--- src/rtl/nn_pkg.sv ---
// Shared constants and types for the neuron classification datapath.
package nn_pkg;

  // Default datapath dimensions; modules expose them as overridable parameters.
  localparam int NN_DATA_W  = 22;
  localparam int NN_N_CLASS = 10;
  localparam int NN_IDX_W   = 4;

  // Frame tracking states of the argmax back end.
  typedef enum logic [1:0] {
    IDLE    = 2'd0,
    COLLECT = 2'd1,
    HOLD    = 2'd2
  } state_t;

  // One completed neuron sum, two's-complement.
  typedef logic signed [NN_DATA_W-1:0] neuron_t;

endpackage

--- src/rtl/max_cmp.sv ---
// Combinational running-max step: keeps the current max unless the new
// sample is strictly greater, so ties keep the earlier (lower) index.
module max_cmp
  import nn_pkg::*;
#(
  parameter int DATA_W = NN_DATA_W,
  parameter int IDX_W  = NN_IDX_W
) (
  input  logic signed [DATA_W-1:0] i_max,
  input  logic        [IDX_W-1:0]  i_max_idx,
  input  logic signed [DATA_W-1:0] i_sample,
  input  logic        [IDX_W-1:0]  i_sample_idx,
  output logic signed [DATA_W-1:0] o_max,
  output logic        [IDX_W-1:0]  o_idx
);

  logic w_gt;

  // Full-width signed compare, no truncation.
  assign w_gt  = (i_sample > i_max);
  assign o_max = w_gt ? i_sample : i_max;
  assign o_idx = w_gt ? i_sample_idx : i_max_idx;

endmodule

--- src/rtl/acc_argmax.sv ---
// Argmax back end: tracks the signed maximum over a frame of N_CLASS neuron
// sums and presents the winning index/score through a valid/ack handshake.
module acc_argmax
  import nn_pkg::*;
#(
  parameter int DATA_W  = NN_DATA_W,
  parameter int N_CLASS = NN_N_CLASS,
  parameter int IDX_W   = NN_IDX_W
) (
  input  logic              clk,
  input  logic              rst,
  input  logic              start,
  input  logic [DATA_W-1:0] dout,
  input  logic              dout_valid,
  input  logic              res_ack,
  output logic              res_valid,
  output logic [IDX_W-1:0]  res_idx,
  output logic [DATA_W-1:0] res_score,
  output logic              busy,
  output logic              overrun
);

  state_t                    r_state,     w_state_next;
  logic        [IDX_W-1:0]   r_count,     w_count_next;
  logic signed [DATA_W-1:0]  r_max,       w_max_next;
  logic        [IDX_W-1:0]   r_max_idx,   w_max_idx_next;
  logic                      r_res_valid, w_res_valid_next;
  logic        [IDX_W-1:0]   r_res_idx,   w_res_idx_next;
  logic        [DATA_W-1:0]  r_res_score, w_res_score_next;
  logic                      r_busy,      w_busy_next;
  logic                      r_overrun,   w_overrun_next;

  logic signed [DATA_W-1:0]  w_cmp_max;
  logic        [IDX_W-1:0]   w_cmp_idx;
  logic                      w_take0;
  logic                      w_last;

  max_cmp #(
    .DATA_W (DATA_W),
    .IDX_W  (IDX_W)
  ) u_max_cmp (
    .i_max        (r_max),
    .i_max_idx    (r_max_idx),
    .i_sample     ($signed(dout)),
    .i_sample_idx (r_count),
    .o_max        (w_cmp_max),
    .o_idx        (w_cmp_idx)
  );

  // State and datapath registers; rst clears everything immediately.
  always_ff @(posedge clk or posedge rst) begin
    if (rst) begin
      r_state     <= IDLE;
      r_count     <= '0;
      r_max       <= '0;
      r_max_idx   <= '0;
      r_res_valid <= 1'b0;
      r_res_idx   <= '0;
      r_res_score <= '0;
      r_busy      <= 1'b0;
      r_overrun   <= 1'b0;
    end else begin
      r_state     <= w_state_next;
      r_count     <= w_count_next;
      r_max       <= w_max_next;
      r_max_idx   <= w_max_idx_next;
      r_res_valid <= w_res_valid_next;
      r_res_idx   <= w_res_idx_next;
      r_res_score <= w_res_score_next;
      r_busy      <= w_busy_next;
      r_overrun   <= w_overrun_next;
    end
  end

  // Next-state and datapath update; start overrides everything, and a sample
  // arriving with start (or in IDLE) becomes sample 0 of a new frame.
  always_comb begin
    w_state_next     = r_state;
    w_count_next     = r_count;
    w_max_next       = r_max;
    w_max_idx_next   = r_max_idx;
    w_res_valid_next = r_res_valid;
    w_res_idx_next   = r_res_idx;
    w_res_score_next = r_res_score;
    w_overrun_next   = r_overrun;
    w_take0          = dout_valid && (start || (r_state == IDLE));
    w_last           = (r_count == IDX_W'(N_CLASS - 1));

    if (start) begin
      w_state_next     = IDLE;
      w_count_next     = '0;
      w_res_valid_next = 1'b0;
      w_overrun_next   = 1'b0;
    end else begin
      case (r_state)
        COLLECT: begin
          if (dout_valid) begin
            w_max_next     = w_cmp_max;
            w_max_idx_next = w_cmp_idx;
            w_count_next   = r_count + IDX_W'(1);
            if (w_last) begin
              // Final sample: publish the max including this sample.
              w_state_next     = HOLD;
              w_count_next     = '0;
              w_res_valid_next = 1'b1;
              w_res_idx_next   = w_cmp_idx;
              w_res_score_next = w_cmp_max;
            end
          end
        end
        HOLD: begin
          if (dout_valid) begin
            w_overrun_next = 1'b1;
          end
          if (res_ack) begin
            w_state_next     = IDLE;
            w_res_valid_next = 1'b0;
            w_count_next     = '0;
          end
        end
        default: ;
      endcase
    end

    if (w_take0) begin
      w_max_next     = $signed(dout);
      w_max_idx_next = '0;
      if (N_CLASS == 1) begin
        // Single-neuron frames complete on their only sample.
        w_state_next     = HOLD;
        w_count_next     = '0;
        w_res_valid_next = 1'b1;
        w_res_idx_next   = '0;
        w_res_score_next = dout;
      end else begin
        w_state_next = COLLECT;
        w_count_next = IDX_W'(1);
      end
    end

    w_busy_next = (w_state_next == COLLECT);
  end

  assign res_valid = r_res_valid;
  assign res_idx   = r_res_idx;
  assign res_score = r_res_score;
  assign busy      = r_busy;
  assign overrun   = r_overrun;

endmodule

--- config.mk ---
export PLATFORM = ihp-sg13g2
export DESIGN_NAME = acc_argmax
export DESIGN_NICKNAME = d
export VERILOG_FILES = /design/src/rtl/nn_pkg.sv /design/src/rtl/max_cmp.sv /design/src/rtl/acc_argmax.sv
export SDC_FILE = /design/constraint.sdc
export NUM_CORES = 1
export LEC_CHECK = 0
export BUFFER_PORTS_ARGS = -buffer_cell sg13g2_buf_2
export CORE_MARGIN = 20
export CORE_UTILIZATION = 58
export DETAILED_ROUTE_END_ITERATION = 8
export GPL_TIMING_DRIVEN = 0
export PLACE_DENSITY = 0.82
export SLEW_MARGIN = 5
export SYNTH_ARGS = -nofsm -noshare
export SYNTH_HDL_FRONTEND = slang
export SYNTH_HIERARCHICAL = 1
export SYNTH_SLANG_ARGS = --single-unit
--- constraint.sdc ---
create_clock -name clk -period 2.1 [get_ports clk]
set_input_delay 0.105 -clock clk [delete_from_list [all_inputs] [get_ports clk]]
set_output_delay 0.105 -clock clk [all_outputs]
set_load 0.05 [all_outputs]
==> results by group, run 1 <==
Layout
  – Filler instances: 502
  – Share of cells above drive strength 1: between 15 and 20%
  – Final nets: 505
  – Final Instance Area: 7630 µm²
  – N_diodes: 0
  – P&R area growth vs syn: 17.7%
  – Post-layout util: 71.1%

Worst setup path
  – Setup Crit Path Kind: register to register
  – CP bufs+invs: 2
  – CP arrival: approximately 2100 ps
  – Crit-path max cell delay: 230 ps
  – Startpoint Class: register
  – Critical Path RT: 2300 ps
  – CP dominant cell by count: a21oi_2
  – Setup crit end kind: register
  – Crit path from: r_max[5]
  – Max FO, Critical Path: 8
  – Crit Reg-Reg Startpoint: r_max[5]
  – Crit-path slowest cell: nor4_1
  – CP top delay family: simple AND/OR/NAND/NOR gates
  – CP cell instances: xnor2_1 -> nand4_1 -> nor4_1 -> nand3_1 -> nand2_1 -> a21oi_2 -> a21oi_2 -> buf_8 -> buf_2 -> mux2_1 -> a21oi_1 -> o21ai_1

Route
  – Initial drt markers: about 230
  – Via count: between 3000 and 4000
  – Residual DRC: 0
  – Antenna Violating Nets Remaining: 0
  – TritonRoute pass-1 iters: 4
  – Final WL: 13200 µm
  – Vias/cell: 6.37
  – WL per Instance: 27.6 µm
  – Metal3 WL: 5530 µm
  – DR WL Metal4: 712 µm
  – Metal2 WL: 6900 µm

Outcome
  – Failing checks: fanout limit
  – Status: complete, but fails checks

Synth
  – Post-synthesis mux area share: 14.7%
  – Compound-Gate Fraction of Synth Area: 12.3%
  – #FFs+latches synth: between 60 and 70
  – Simple-gate area share of the yosys netlist: 18.4%
  – Seq/Total Area, Yosys: 46.1%
  – Xor and xnor fraction of the mapped netlist area: 3.36%
  – Post-Synthesis Cell Area: around 6500 µm²
  – Yosys warning total: 4
  – Syn nets: around 400
  – Mean Syn Cell Area: between 15 and 20 µm²
  – Unique cell type count in the Yosys netlist: 31
  – Synthesized instance count: 374
  – Largest family of logic cells by synthesized area: simple AND/OR/NAND/NOR gates

Power and ir drop
  – P_leak: ~240 nW
  – Overall Power: 3.09 mW
  – Power Density: 405 nW/µm²
  – VDD IR max: around 3.4 mV

Timing
  – Slew HR: a little under nine tenths
  – Min cycle time layout: ~1900 ps
  – Worst-margin pin slew: 373 ps
  – Number of slew-limit violations in the final report: 0
  – RSZ-0062 raised after global routing: no
  – Pins over their fanout limit: 1
  – Fin. Hold Viols: 0
  – Worst Hold Margin: roughly 45 ps
  – Setup-failing EPs final: 0
  – Max Clock Freq: 0.521 GHz
  – Tcrit/Tclk final: a little over 90%
  – Worst Skew: ~3.3 ps
  – Final setup TNS: 0 ps

GRT
  – Gr usage total: 8.69%
  – Global-route wire length before repair: 20700 µm
  – Vias in the first global route: 3148
  – Initial antenna violation count: 0
  – Largest net degree at the start of global routing: 17
  – Overflow after GRT: 0

Job
  – Maxcap violations: 0

Clock network
  – Worst skew pair latency: about 330 ps
  – H-tree Lvls: 4
  – Clk root buf: buf_4
  – CTS tree: done
  – Clock tree buffer depth: 2
  – # clock sinks: 61
  – Clock transition at path regs: 30 ps
  – TritonCTS Buffers: 17

Die
  – TAP cells: 0
  – Die Area: 21200 µm²
  – Initial core utilization: just over 60%
  – Die height: ~150 µm
  – Row Count: 27
  – Num ports: 56
  – Die Width: approximately 150 µm
  – Area of the core: 10700 µm²

Hold path
  – Worst hold path class: primary input to register
  – HP Start: dout[3]

Placement
  – Area after DPL: 7170 µm²
  – Detailed placement HPWL: 10100 µm
  – Placer Congestion: slightly below 0.5
  – IO Port Bufs: 55
==> worst paths after layout <==
check	slack, ps	depth (start not counted)	to
setup / recovery	180	12	r_max[20]
hold / removal	40	4	r_max[3]
setup reg to reg	180	12	r_max[20]
hold reg to reg	290	2	overrun
max in group asynchronous	1220	6	r_max[10]
min in group asynchronous	290	4	r_max_idx[3]
==> state kept, by name, indices dropped and copies added, names as in the netlist <==
register and count:
res_valid 1, r_max_idx 4, r_count 4, overrun 1, busy 1, res_idx 4, r_max 22, r_state 2
res_score 22
==> cells by family (layout without fill, tap and decap cells) <==
logic type | Yosys count | after routing
and+or+nand+nor | 132 | 132
AOI/OAI and AO/OA | 82 | 82
DFF | 61 | 61
muxes | 52 | 52
buffers and inverters | 32 | 137
xor gates and xnor gates | 15 | 15
==> what timing repair did <==
action	4_1_cts	5_1_grt
endpoints found under the setup margin	7	14
setup buffers	2	0
hold buffers	2	0
resized for setup	0	2
hold endpoints to repair	2	0
pin swaps	1	0
==> placed cells by master (no fill, tap or decap), types with 3 or more instances in the layout <==
cell      instances
xnor2_1          12
a221oi_1          6
nor3_1            5
o21ai_1          36
and2_1           24
mux2_1           47
nor4_1            4
nand3b_1          5
nand4_1           6
buf_2            59
nand2b_1         21
nand2_1          39
inv_1            19
mux2_2            5
buf_8            19
nor2_1            7
a21oi_1          34
a21oi_2           3
buf_1            35
nand3_1           4
nor2b_1           8
xor2_1            3
dfrbpq_1         61
==> worst min-delay path, cell delays in order <==
cell and delay (ps):
buf_2 70, and2_1 70, a21oi_1 40, o21ai_1 50
==> Yosys cell counts (all sizes together) <==
cell,count,area (µm²)
nand4,6,65.3
or4,1,14.5
dfrbpq,61,2990
a21o,1,12.7
xor2,3,43.5
nor3,5,45.4
nor4,6,87.1
a221oi,6,87.1
a22oi,2,21.7
nor2,9,72.6
nor2b,8,72.6
nand3,4,36.3
xnor2,12,174
inv,16,87.1
a21oi,37,352
nand3b,5,63.5
o21ai,36,327
buf,16,245
or3,2,25.4
nand2b,21,191
and2,24,218
nand2,39,283
or2,2,18.1
mux2,52,953
==> cell type report <==
| cell class | count | area (µm²) | area share [%] |
|---|---|---|---|
| Sequential cell | 61 | 2990 | 39.2 |
| Clock inverter | 3 | 16.3 | 0.214 |
| Clock buffer | 17 | 392 | 5.14 |
| Inverter | 16 | 87.1 | 1.14 |
| Timing Repair Buffer | 85 | 738 | 9.68 |
| Buffer | 16 | 245 | 3.21 |
| Multi-Input combinational cell | 281 | 3160 | 41.5 |
==> where the power goes <==
group	internal, mW	switching [mW]	total [mW]
sequential	1.66	0.0506	1.71
combinational	0.231	0.247	0.478
clock	0.577	0.327	0.904
==> routing by layer <==
layer	track usage [%]	vias to the layer above	share of wire (%)
Metal5	0	-	0.58
Metal4	0.130	5	5.4
Metal3	13.1	95	42
Metal2	22.7	1388	52
Metal1	-	1562	-
==> metrics by stage <==
stage	setup WS (ps)	cells
after CTS	105	479
after floorplan	539	374
after global routing	45.2	479
final	179	479
after global placement	252	429
after detailed placement	16.9	455
No activity file was read; power rests on OpenSTA's default activity.
==> run 2, diff against run 1 <==
- SETUP_SLACK_MARGIN: not set -> 0.2
==> results by group, run 2 (synthesis gave the netlist of run 1 again) <==
Placement
  – Area after DPL: between 7000 and 8000 µm²
  – IO Port Bufs: 55
  – Detailed placement HPWL: ~10000 µm
  – Placer Congestion: between 0.4 and 0.5

GRT
  – Initial antenna violation count: 0
  – Overflow after GRT: 0
  – Gr usage total: 8.69%
  – Vias in the first global route: 3153
  – Global-route wire length before repair: 20700 µm
  – Largest net degree at the start of global routing: 17

Power and ir drop
  – Clk pwr share: 29.2%
  – Power Density: 404 nW/µm²
  – VDD IR max: about 3.3 mV
  – Pint: roughly 2.5 mW
  – P_sw: 0.633 mW
  – Switching Share: 20.3%
  – Seq pwr share: between 50% and 60%
  – Part of the power in combinational logic: 15.8%
  – P_leak: about 240 nW

Worst setup path
  – CP dominant cell by count: a21oi_2
  – CP arrival: about 2000 ps
  – Crit Reg-Reg Endpoint: r_max[20]
  – Crit-path max cell delay: 220 ps
  – CP bufs+invs: 2
  – Max FO, Critical Path: 8
  – CP endpoint: r_max[20]
  – Setup crit end kind: register
  – R2R Setup Slk: 280 ps
  – Crit Reg-Reg Startpoint: r_max[5]
  – R2R depth: 12
  – CP cell instances: xnor2_1 -> nand4_1 -> nor4_2 -> nand3_1 -> nand2_1 -> a21oi_2 -> a21oi_2 -> buf_8 -> buf_4 -> mux2_1 -> a21oi_1 -> o21ai_1
  – Setup Crit Path Kind: register to register
  – Number of cells on the critical path: 12
  – CP top delay family: simple AND/OR/NAND/NOR gates
  – Crit path from: r_max[5]
  – Crit-path slowest cell: dfrbpq_1
  – Critical Path RT: 2310 ps
  – Startpoint Class: register

Timing
  – Max Clock Freq: 0.549 GHz
  – Setup-failing EPs final: 0
  – Final setup TNS: 0 ps
  – Fin. Hold Viols: 0
  – Number of slew-limit violations in the final report: 0
  – RSZ-0062 raised after global routing: yes
  – Worst-margin pin slew: 287 ps
  – Min cycle time layout: roughly 1800 ps
  – Pins over their fanout limit: 1
  – Tcrit/Tclk final: 86.8%
  – Worst Hold Margin: between 40 and 50 ps
  – Worst Skew: 3.30 ps
  – Slew HR: 88.6%

Route
  – Vias/cell: around 6.4
  – Antenna Violating Nets Remaining: 0
  – TritonRoute pass-1 iters: 4
  – Via count: roughly 3100
  – WL per Instance: between 20 and 30 µm
  – Residual DRC: 0
  – Final WL: 13300 µm
  – Initial drt markers: 248

Outcome
  – Failing checks: fanout limit
  – Status: complete, but fails checks

Layout
  – Register Area: approximately 3000 µm²
  – Final Instance Area: 7700 µm²
  – Filler instances: just under 500
  – Final nets: 510
  – Share of cells above drive strength 1: between 20% and 30%
  – P&R area growth vs syn: 18.7%
  – Most frequent cells in the layout: buf_2, dfrbpq_1, mux2_1
  – Area of the multi-input gates: 3170 µm²
  – N_diodes: 0
  – Most common cell after layout, fill and taps aside: buf_2

Clock network
  – CTS tree: done
  – Worst skew pair latency: 330 ps
  – Clock tree buffer depth: 2
  – Clk root buf: buf_4
  – Clock transition at path regs: 30 ps
  – TritonCTS Buffers: 17
  – H-tree Lvls: 4
  – # clock sinks: 61

Hold path
  – Worst hold path class: primary input to register

Die
  – TAP cells: 0
  – Row Count: 27
  – Die Area: 21200 µm²
  – Die Width: approximately 150 µm
  – Area of the core: 10700 µm²
  – Die height: around 150 µm
  – Num ports: 56
  – Initial core utilization: roughly three fifths

Job
  – Maxcap violations: 0
run 2: worst min-delay path by stage:
| stage | startpoint | to | slack, ps | cells after the start |
|---|---|---|---|---|
| final | dout[17] | r_max[17] | 40 | 4 |
| after floorplan | res_ack | res_valid | 190 | 1 |
| after global placement | r_max_idx[3] | r_max_idx[3] | 270 | 2 |
| after detailed placement | r_max_idx[1] | r_max_idx[1] | 280 | 2 |
| after global routing | dout[14] | r_max[14] | 30 | 4 |
| after CTS | dout[17] | r_max[17] | 30 | 4 |
run 2: metrics by stage:
step / setup slack [ps] / power, mW / util [%] / instances
4_1_cts: 211 / 3.10 / 71.1 / 479
3_5_place_dp: 16.9 / 2.19 / 66.8 / 455
5_1_grt: 189 / 3.21 / 71.7 / 484
3_3_place_gp: 252 / 2.16 / 65.1 / 429
2_1_floorplan: 539 / 2.06 / - / 374
6_report: 277 / 3.11 / 71.7 / 484
run 2: final cells by class:
| cell class | count | area share (%) |
|---|---|---|
| Buffer | 16 | 3.18 |
| Inverter | 16 | 1.13 |
| Multi-Input combinational cell | 281 | 41.2 |
| Clock inverter | 3 | 0.212 |
| Timing Repair Buffer | 90 | 10.2 |
| Sequential cell | 61 | 38.9 |
| Clock buffer | 17 | 5.09 |
run 2: worst reg2reg max path: cells and delay by family, from the launching register on:
family	cells	stage delay (ps)
buffers and inverters	2	250
xor gates and xnor gates	1	120
AOI/OAI and AO/OA	4	370
DFF	1	220
muxes	1	210
and+or+nand+nor	4	530
run 2: power groups by stage:
stage | Sequential (mW) | Clock (mW) | Combinational, mW
floorplan | 1.73 | 0 | 0.326
global placement | 1.72 | 0 | 0.434
detailed placement | 1.72 | 0 | 0.463
CTS | 1.71 | 0.921 | 0.473
global route | 1.72 | 0.967 | 0.526
finish | 1.71 | 0.907 | 0.492
run 2: routing by layer:
layer | global-route usage [%] | wire length [µm]
Metal5 | 0 | 20
Metal4 | 0.130 | 641
Metal3 | 13.1 | 5560
Metal2 | 22.7 | 7100
run 2: what timing repair did:
action	4_1_cts	5_1_grt
gates resized for setup	2	8
hold buffers	2	0
setup buffers	2	5
setup endpoints to repair	32	39
pin swaps	1	7
endpoints found under the hold margin	2	0
==> run 3, diff against run 2 <==
- CORE_UTILIZATION: 58 -> 52
- PLACE_DENSITY: 0.82 -> 0.78
- clock period: 2.1 -> 1.6 ns (I/O delays scaled with it)
==> results by group, run 3 (synthesis gave the netlist of run 1 again) <==
Placement
  – IO Port Bufs: 55
  – Inst Count DP: 455
  – Placer Congestion: 0.504
  – Detailed placement HPWL: about 10000 µm
  – Area after DPL: 7290 µm²
  – Worst slack, placed: -473 ps

Worst setup path
  – Critical Path RT: 1810 ps
  – Startpoint Class: register
  – CP dominant cell by count: a21oi_2
  – R2R depth: 12
  – Crit-path max cell delay: 220 ps
  – Max FO, Critical Path: 4
  – CP arrival: 1870 ps
  – Crit Reg-Reg Startpoint: r_max[17]
  – Crit-path slowest cell: dfrbpq_1
  – Setup crit end kind: register
  – CP cell instances: nor2b_1 -> a221oi_1 -> nor4_1 -> or3_1 -> a21oi_2 -> a21oi_2 -> a21oi_2 -> buf_8 -> buf_2 -> mux2_1 -> a21oi_2 -> o21ai_1
  – R2R Setup Slk: -60 ps
  – Crit Reg-Reg Endpoint: r_max[11]
  – Setup Crit Path Kind: register to register

Timing
  – Min cycle time layout: 1660 ps
  – Number of slew-limit violations in the final report: 0
  – Worst Hold Margin: 19.3 ps
  – Setup-failing EPs final: 50
  – RSZ-0062 raised after global routing: yes
  – Max Clock Freq: 0.604 GHz
  – Worst-margin pin slew: 316 ps
  – Final setup TNS: -1520 ps
  – Slew HR: between 80% and 90%
  – Pins over their fanout limit: 1
  – Worst Skew: slightly above 4 ps
  – Setup ws final: -56.7 ps
  – Fin. Hold Viols: 0
  – Tcrit/Tclk final: 104%

Layout
  – Most frequent cells in the layout: buf_2, dfrbpq_1, mux2_1
  – Area of the multi-input gates: 3300 µm²
  – Post-layout util: 68.5%
  – P&R area growth vs syn: 24.5%
  – Most common cell after layout, fill and taps aside: buf_2
  – Register Area: 3010 µm²
  – Final nets: ~520
  – Non-filler cells, final: approximately 500
  – N_diodes: 0
  – Share of cells above drive strength 1: 28.3%
  – Filler instances: roughly 550
  – Final Instance Area: 8070 µm²

Die
  – TAP cells: 0
  – Num ports: 56
  – Die Width: between 150 and 200 µm
  – Row Count: 28
  – Die height: between 150 and 200 µm
  – Initial core utilization: 55.0%
  – Area of the core: 11800 µm²
  – Die Area: 23000 µm²

GRT
  – Largest net degree at the start of global routing: 17
  – Overflow after GRT: 0
  – Vias in the first global route: 3131
  – Gr usage total: 8.19%
  – Global-route wire length before repair: 21300 µm
  – Initial antenna violation count: 0

Hold path
  – HP Start: dout[6]
  – Worst hold path class: primary input to register
  – WHS Endpoint: r_max[6]
  – Hold depth: 4

Route
  – Antenna Violating Nets Remaining: 0
  – WL per Instance: around 28 µm
  – Final WL: 13800 µm
  – Residual DRC: 0
  – Initial drt markers: ~270
  – TritonRoute pass-1 iters: 4
  – Top sig layer: Metal4
  – Via count: approximately 3200
  – Metal3 WL: 6020 µm
  – DR WL Metal4: 386 µm
  – Metal2 WL: 7370 µm
  – Vias/cell: approximately 6.4

Clock network
  – CTS tree: done
  – TritonCTS Buffers: 17
  – Clock transition at path regs: approximately 30 ps
  – # clock sinks: 61
  – Clk root buf: buf_4
  – Clock tree buffer depth: 2
  – H-tree Lvls: 4
  – Worst skew pair latency: approximately 340 ps

Outcome
  – Status: complete, but fails checks
  – Failing checks: fanout limit, setup timing

Power and ir drop
  – Power Density: 523 nW/µm²
  – Overall Power: around 4.2 mW
  – VDD IR max: 5.13 mV
  – P_leak: 295 nW

Job
  – Maxcap violations: 0
[run 3: cell count changes in the layout (fill, tap and decap cells not counted), moves of 2 or more]
cell,delta
buf_1,+6
dfrbpq_1,-8
buf_16,+2
a21oi_2,+21
a21oi_1,-21
dfrbpq_2,+8
buf_2,+3
inv_1,-2
buf_8,+2
inv_2,+2
[run 3: how the worst max path moves through the flow]
stage	to	depth (start not counted)	from
floorplan	r_max[20]	11	r_max[16]
global placement	res_score[12]	2	rst
detailed placement	r_max[9]	12	r_max[5]
CTS	r_max[13]	12	r_max[14]
global route	r_max[13]	12	r_max[5]
finish	r_max[11]	12	r_max[17]
[run 3: worst max-delay path: cells and delay by family (launching register included)]
kind	cells	cell delay, ps
DFF	1	220
and+or+nand+nor	3	310
muxes	1	190
AOI/OAI and AO/OA	6	610
buffers and inverters	2	210
[run 3: final cells by class]
type                            instances  share of cell area [%]
Clock buffer                           17                    4.86
Sequential cell                        61                    37.3
Inverter                               16                    1.12
Clock inverter                          3                   0.202
Multi-Input combinational cell        281                    40.9
Timing Repair Buffer                  104                    12.5
Buffer                                 16                    3.04
[run 3: power by group]
| group | switching [mW] | internal, mW |
|---|---|---|
| logic | 0.376 | 0.394 |
| registers | 0.0620 | 2.19 |
| clock network | 0.438 | 0.758 |
| total | 0.876 | 3.34 |
[run 3: metal layers]
metal	global-route usage, %	vias up
Metal1	-	1610
Metal2	20.8	1481
Metal3	12.9	82
Metal4	0	0
Metal5	0	-
[run 3: what timing repair did]
action,CTS,global route
pin swaps,12,12
setup buffers,15,5
hold endpoints to repair,5,0
gates resized for setup,24,12
cloned,0,0
hold buffers,3,0
setup endpoints to repair,52,52
